File: config.mk
export PLATFORM = asap7
export DESIGN_NAME = fetch_ctrl
export DESIGN_NICKNAME = d
export VERILOG_FILES = /design/src/rtl/fetch_pkg.sv /design/src/rtl/fetch_buf.sv /design/src/rtl/fetch_ctrl.sv
export SDC_FILE = /design/constraint.sdc
export NUM_CORES = 1
export LEC_CHECK = 0
export ABC_AREA = 1
export BUFFER_PORTS_ARGS = -buffer_cell BUFx2_ASAP7_75t_R
export CORE_MARGIN = 0.5
export CORE_UTILIZATION = 40
export CORNER = BC
export CTS_BUF_LIST = BUFx4_ASAP7_75t_R
export DETAILED_ROUTE_END_ITERATION = 10
export PLACE_DENSITY = 0.61
export SYNTH_ARGS = -nofsm -noshare
export SYNTH_HDL_FRONTEND = slang
export SYNTH_SLANG_ARGS = --single-unit
File: constraint.sdc
# times in ps, capacitances in fF
create_clock -name clk -period 440 [get_ports clk]
set_clock_uncertainty 20 [all_clocks]
set_input_delay 88 -clock clk [delete_from_list [all_inputs] [get_ports clk]]
set_output_delay 88 -clock clk [all_outputs]
set_load 5 [all_outputs]
File: src/rtl/fetch_pkg.sv
// fetch_pkg: shared types and constants for the instruction-fetch slice
package fetch_pkg;
    typedef logic [31:0] pc_t;
    typedef logic [31:0] instr_t;
    typedef struct packed {
        pc_t    pc;
        instr_t instr;
    } fetch_entry_t;
    localparam pc_t PC_STEP = 32'd4;
    typedef enum logic [1:0] {RUN, STALL, FLUSH} fetch_state_t;
endpackage

File: src/rtl/fetch_buf.sv
// fetch_buf: DEPTH-entry circular FIFO of fetch entries with flush and registered head
module fetch_buf
    import fetch_pkg::*;
#(
    parameter  int DEPTH = 2,
    localparam int CW    = $clog2(DEPTH + 1),
    localparam int PW    = $clog2(DEPTH)
) (
    input  logic          clk,
    input  logic          rst_n,
    input  logic          push_i,
    input  fetch_entry_t  push_data_i,
    input  logic          pop_i,
    input  logic          flush_i,
    output logic [CW-1:0] count_o,
    output fetch_entry_t  head_o
);
    fetch_entry_t  mem_q [DEPTH];
    logic [PW-1:0] wr_q, wr_d, rd_q, rd_d;
    logic [CW-1:0] cnt_q, cnt_d;
    logic          do_push, do_pop;

    function automatic logic [PW-1:0] nxt(input logic [PW-1:0] p);
        return (p == PW'(DEPTH - 1)) ? '0 : p + PW'(1);
    endfunction

    always_comb begin
        do_push = push_i & ~flush_i;
        do_pop  = pop_i & ~flush_i & (cnt_q != '0);
        wr_d    = flush_i ? '0 : do_push ? nxt(wr_q) : wr_q;
        rd_d    = flush_i ? '0 : do_pop ? nxt(rd_q) : rd_q;
        cnt_d   = flush_i ? '0 : cnt_q + CW'(do_push) - CW'(do_pop);
    end

    always_ff @(posedge clk or negedge rst_n) begin
        if (!rst_n) begin
            wr_q  <= '0;
            rd_q  <= '0;
            cnt_q <= '0;
            for (int i = 0; i < DEPTH; i++) mem_q[i] <= '0;
        end else begin
            wr_q  <= wr_d;
            rd_q  <= rd_d;
            cnt_q <= cnt_d;
            if (do_push) mem_q[wr_q] <= push_data_i;
        end
    end

    // the issue credit rule upstream must make this unreachable
    assert property (@(posedge clk) disable iff (!rst_n) !(do_push && cnt_q == CW'(DEPTH)));

    assign count_o = cnt_q;
    assign head_o  = mem_q[rd_q];
endmodule

File: src/rtl/fetch_ctrl.sv
// fetch_ctrl: PC sequencing, credit-based issue and redirect flushing in front of decode
module fetch_ctrl
    import fetch_pkg::*;
#(
    parameter pc_t RESET_PC = 32'h0000_0000,
    parameter int  DEPTH    = 2
) (
    input  logic        clk,
    input  logic        rst_n,
    output logic [31:0] mem_addr,
    input  logic [31:0] mem_rdata,
    input  logic        redirect_valid,
    input  logic [31:0] redirect_pc,
    output logic        out_valid,
    output logic [31:0] out_instr,
    output logic [31:0] out_pc,
    input  logic        out_ready
);
    localparam int CW = $clog2(DEPTH + 1);

    pc_t           pc_q, pc_d, infl_pc_q, infl_pc_d;
    logic          infl_q, infl_d, pop;
    logic [CW-1:0] count;
    logic [CW:0]   used;
    fetch_state_t  state;
    fetch_entry_t  head;

    // a slot is free once the buffer, the word in flight and this cycle's pop leave room
    always_comb begin
        pop       = out_valid & out_ready;
        used      = {1'b0, count} + (CW+1)'(infl_q) - (CW+1)'(pop);
        state     = redirect_valid ? FLUSH : (used < (CW+1)'(DEPTH)) ? RUN : STALL;
        pc_d      = state == FLUSH ? {redirect_pc[31:2], 2'b00} : state == RUN ? pc_q + PC_STEP : pc_q;
        infl_d    = state == RUN;
        infl_pc_d = state == RUN ? pc_q : infl_pc_q;
    end

    always_ff @(posedge clk or negedge rst_n) begin
        if (!rst_n) begin
            pc_q      <= RESET_PC;
            infl_q    <= 1'b0;
            infl_pc_q <= '0;
        end else begin
            pc_q      <= pc_d;
            infl_q    <= infl_d;
            infl_pc_q <= infl_pc_d;
        end
    end

    fetch_buf #(.DEPTH(DEPTH)) u_buf (
        .clk         (clk),
        .rst_n       (rst_n),
        .push_i      (infl_q & ~redirect_valid),
        .push_data_i ({infl_pc_q, mem_rdata}),
        .pop_i       (pop),
        .flush_i     (redirect_valid),
        .count_o     (count),
        .head_o      (head)
    );

    assign mem_addr  = pc_q;
    assign out_valid = count != '0;
    assign out_pc    = head.pc;
    assign out_instr = head.instr;
endmodule
==> impl_results.md <==
- Setup TNS: 0 ps
- Syn Std Cell Area: around 150 um^2
- PwrDens: approximately 12,000 nW/um^2
- Status: finished clean
- H-tree levels: 4
- Critical Path AT: ~260 ps
- Synth warnings: 1
- Clk sink count: between 150 and 200
- Required @ worst endpoint: roughly 330 ps
- Largest family of logic cells by synthesized area: compound AO/OA/AOI/OAI gates
- Post-DR wirelength/cell: roughly 2 um
- Vias in the first global route: about 9,300
- Crit path launch type: flip-flop
- Fill count: between 1,500 and 2,000
- R2r worst-path depth: 6
- DIE WIDTH: just over 20 um
- Synth Instances: around 1,000
- Initial core utilization: slightly above 40%
- Top-count cell post-synth: DFFASRHQNx1
- Critical path class: reg -> out
- Post-synthesis sequential area ratio: slightly below 50%
- Setup Buffers After CTS: 0
- DP HPWL: between 2000 and 2500 um
- Critical-path maximum fanout: just under 60
- Initial DRC count: just over 200
- Post-CTS Resized: 0
- R2R setup slack: around 170 ps
- Fin crit period: 370 ps
- Max Cap Viol: 0
- Relative slew margins: between 15 and 20%
- Top_reg_cell synth: DFFASRHQNx1
- Drt drc: 0
- Final Cycle Share: between 80% and 90%
- Crit end category: output port
- Post-route ant nets: 0
- Rows: 70
- Ant diodes: 0
- Drt pass-1 iters: 4
- GPL Wtd Cong: approximately 0.56
- Port bufs: 158
- Worst ir drop on vdd: about 2.7 mV
- Core ar.: roughly 360 um^2
- RSZ-0062 raised after global routing: no
- Die area: roughly 410 um^2
- Vias: 9,973
- Yosys top cell area share: around half
- Share of layout cells above drive strength 1: approximately 23%
- Lkg Pwr: between 70 and 80 nW
- First-pass GRT wire length: ~4700 um
- Max Root-Sink Buffers: 2
- Slew Limit Fails: 0
- Compound-cell area share of the yosys netlist: a little over a fifth
- NumNets Final: 1,427
- Grt ovf: 0
- Critical R2R Capture: u_buf.mem_q[123]
- I/O pin count: ~170
- Synth Register Bits: around 190
- Pin count of the biggest net entering global routing: 82
- Vias per cell: 6.60
- Setup-failing EPs final: 0
- Post-synth top area cell: DFFASRHQNx1
- Worst-Skew Late Latency: approximately 59 ps
- Die Ht: approximately 20 um
- Synth-to-Final Area Change: 16.4%
- Async SR Flop Fraction: 100%
- Num CTS Buffers: 17
- Reg2reg start: infl_q
- Worst-path clk slew: about 22 ps
- Gr usage total: 9.18%
- Drt total wl: 2990 um
- Worst setup margin: approximately 70 ps
- TritonCTS clock tree: done
- Simple-gate share of the synthesized area: 20.7%
- Area share of fa/ha/maj cells after synthesis: 0%
- Synth top area cells: DFFASRHQNx1 (49%), AO21x1 (11%), NOR2x1 (9.9%), NAND2x1 (5.1%), OAI21x1 (5.1%)
- Achievable Freq: approximately 2700 MHz
- Post-cts hold buffer count: 0
- HP Class: in -> async
- Root Buffer: BUFx4
- Synth cell types: 26
- Top post-synthesis cells by count: DFFASRHQNx1 (189), AO21x1 (186), NOR2x1 (165)
- Pre-CTS WS: between 100 and 150 ps
- Critical Path Start: u_buf.rd_q
- Final hold vios: 0
- Mean Syn Cell Area: roughly 0.14 um^2
- Worst Max-Slew Pin Slew: about 270 ps
- Post-synthesis xor/xnor area fraction: roughly 1.6%
==> power breakdown <==
part	internal [mW]	switching, mW	total [mW]
clock network	0.111	0.237	0.349
registers	0.801	0.132	0.933
logic	0.349	0.461	0.810
==> placed cells by master (no fill, tap or decap), types with 2 or more instances in the layout <==
| cell | instances |
|---|---|
| DFFASRHQNx1 | 189 |
| BUFx2 | 157 |
| NAND2x1 | 85 |
| INVx2 | 6 |
| INVx1 | 101 |
| INVx4 | 5 |
| BUFx4 | 18 |
| TIELOx1 | 4 |
| OAI21x1 | 64 |
| AOI21x1 | 34 |
| INVx3 | 4 |
| AO31x2 | 3 |
| OR2x2 | 2 |
| NOR2x2 | 3 |
| BUFx6f | 5 |
| INVx5 | 3 |
| NOR2x1 | 165 |
| NAND2x2 | 4 |
| NAND3x1 | 4 |
| XOR2x2 | 14 |
| TIEHIx1 | 189 |
| AO21x1 | 186 |
| OA21x2 | 36 |
| BUFx3 | 15 |
| AND3x1 | 37 |
| AND2x2 | 35 |
==> routing by layer <==
layer	GRT usage [%]	vias up	routed length, um
M1	-	3765	-
M2	22.5	5577	1230
M3	17.6	511	1400
M4	2.02	120	234
M5	3.13	0	130
M6	0	0	0
M7	0	-	0
==> per-stage QoR <==
step | power, mW | utilization, % | instances | instance area [um^2] | hold WS [ps]
6_report | 2.09 | 47.3 | 1511 | 170 | 15.3
5_1_grt | 2.16 | 47.3 | 1511 | 170 | 14.8
4_1_cts | 2.10 | 47.3 | 1511 | 170 | 17.1
3_5_place_dp | 1.76 | 46.4 | 1480 | 167 | 22.7
3_3_place_gp | 1.76 | 46.4 | 1480 | 167 | 22.6
2_1_floorplan | 1.59 | - | 1227 | 155 | 21.7
==> kinds of logic (layout without fill, tap and decap cells) <==
| family | count (synthesis) | after routing |
|---|---|---|
| AO/OA/AOI/OAI | 323 | 323 |
| XOR/XNOR | 15 | 15 |
| buffers and inverters | 171 | 315 |
| flip-flops | 189 | 189 |
| other | 2 | 193 |
| AND/OR/NAND/NOR | 336 | 336 |
==> critical path: stages (launching register included) <==
cell and delay (ps):
DFFASRHQNx1 76, BUFx6f 35, NOR2x1 21, AO21x1 19
BUFx2 20
==> worst max-delay path by stage <==
stage	to	slack [ps]	depth (start not counted)
floorplan	u_buf.mem_q[0]	196	6
global placement	u_buf.mem_q[15]	134	5
detailed placement	u_buf.mem_q[14]	132	5
CTS	out_pc[16]	72	4
global route	out_pc[18]	55	4
finish	out_pc[16]	70	4
==> state kept, by name, indices dropped and copies added (netlist names) <==
signal and count:
infl_pc_q 30, infl_q 1, mem_addr 30, u_buf.count_o 2, u_buf.mem_q 124, u_buf.rd_q 1, u_buf.wr_q 1
==> area by class of cell <==
class                      count  area [um^2]  area share (%)
clock inverter                14         1.36           0.796
sequential                   189         71.6            42.0
timing repair buffer         178         13.6            7.97
inverter                     106         4.77            2.80
multi-input combinational    674         64.8            38.0
clock buffer                  17         1.74            1.02
tie                          193         8.44            4.95
tap                          140         4.08            2.40
Note: power is estimated with default switching activity, not from simulation.
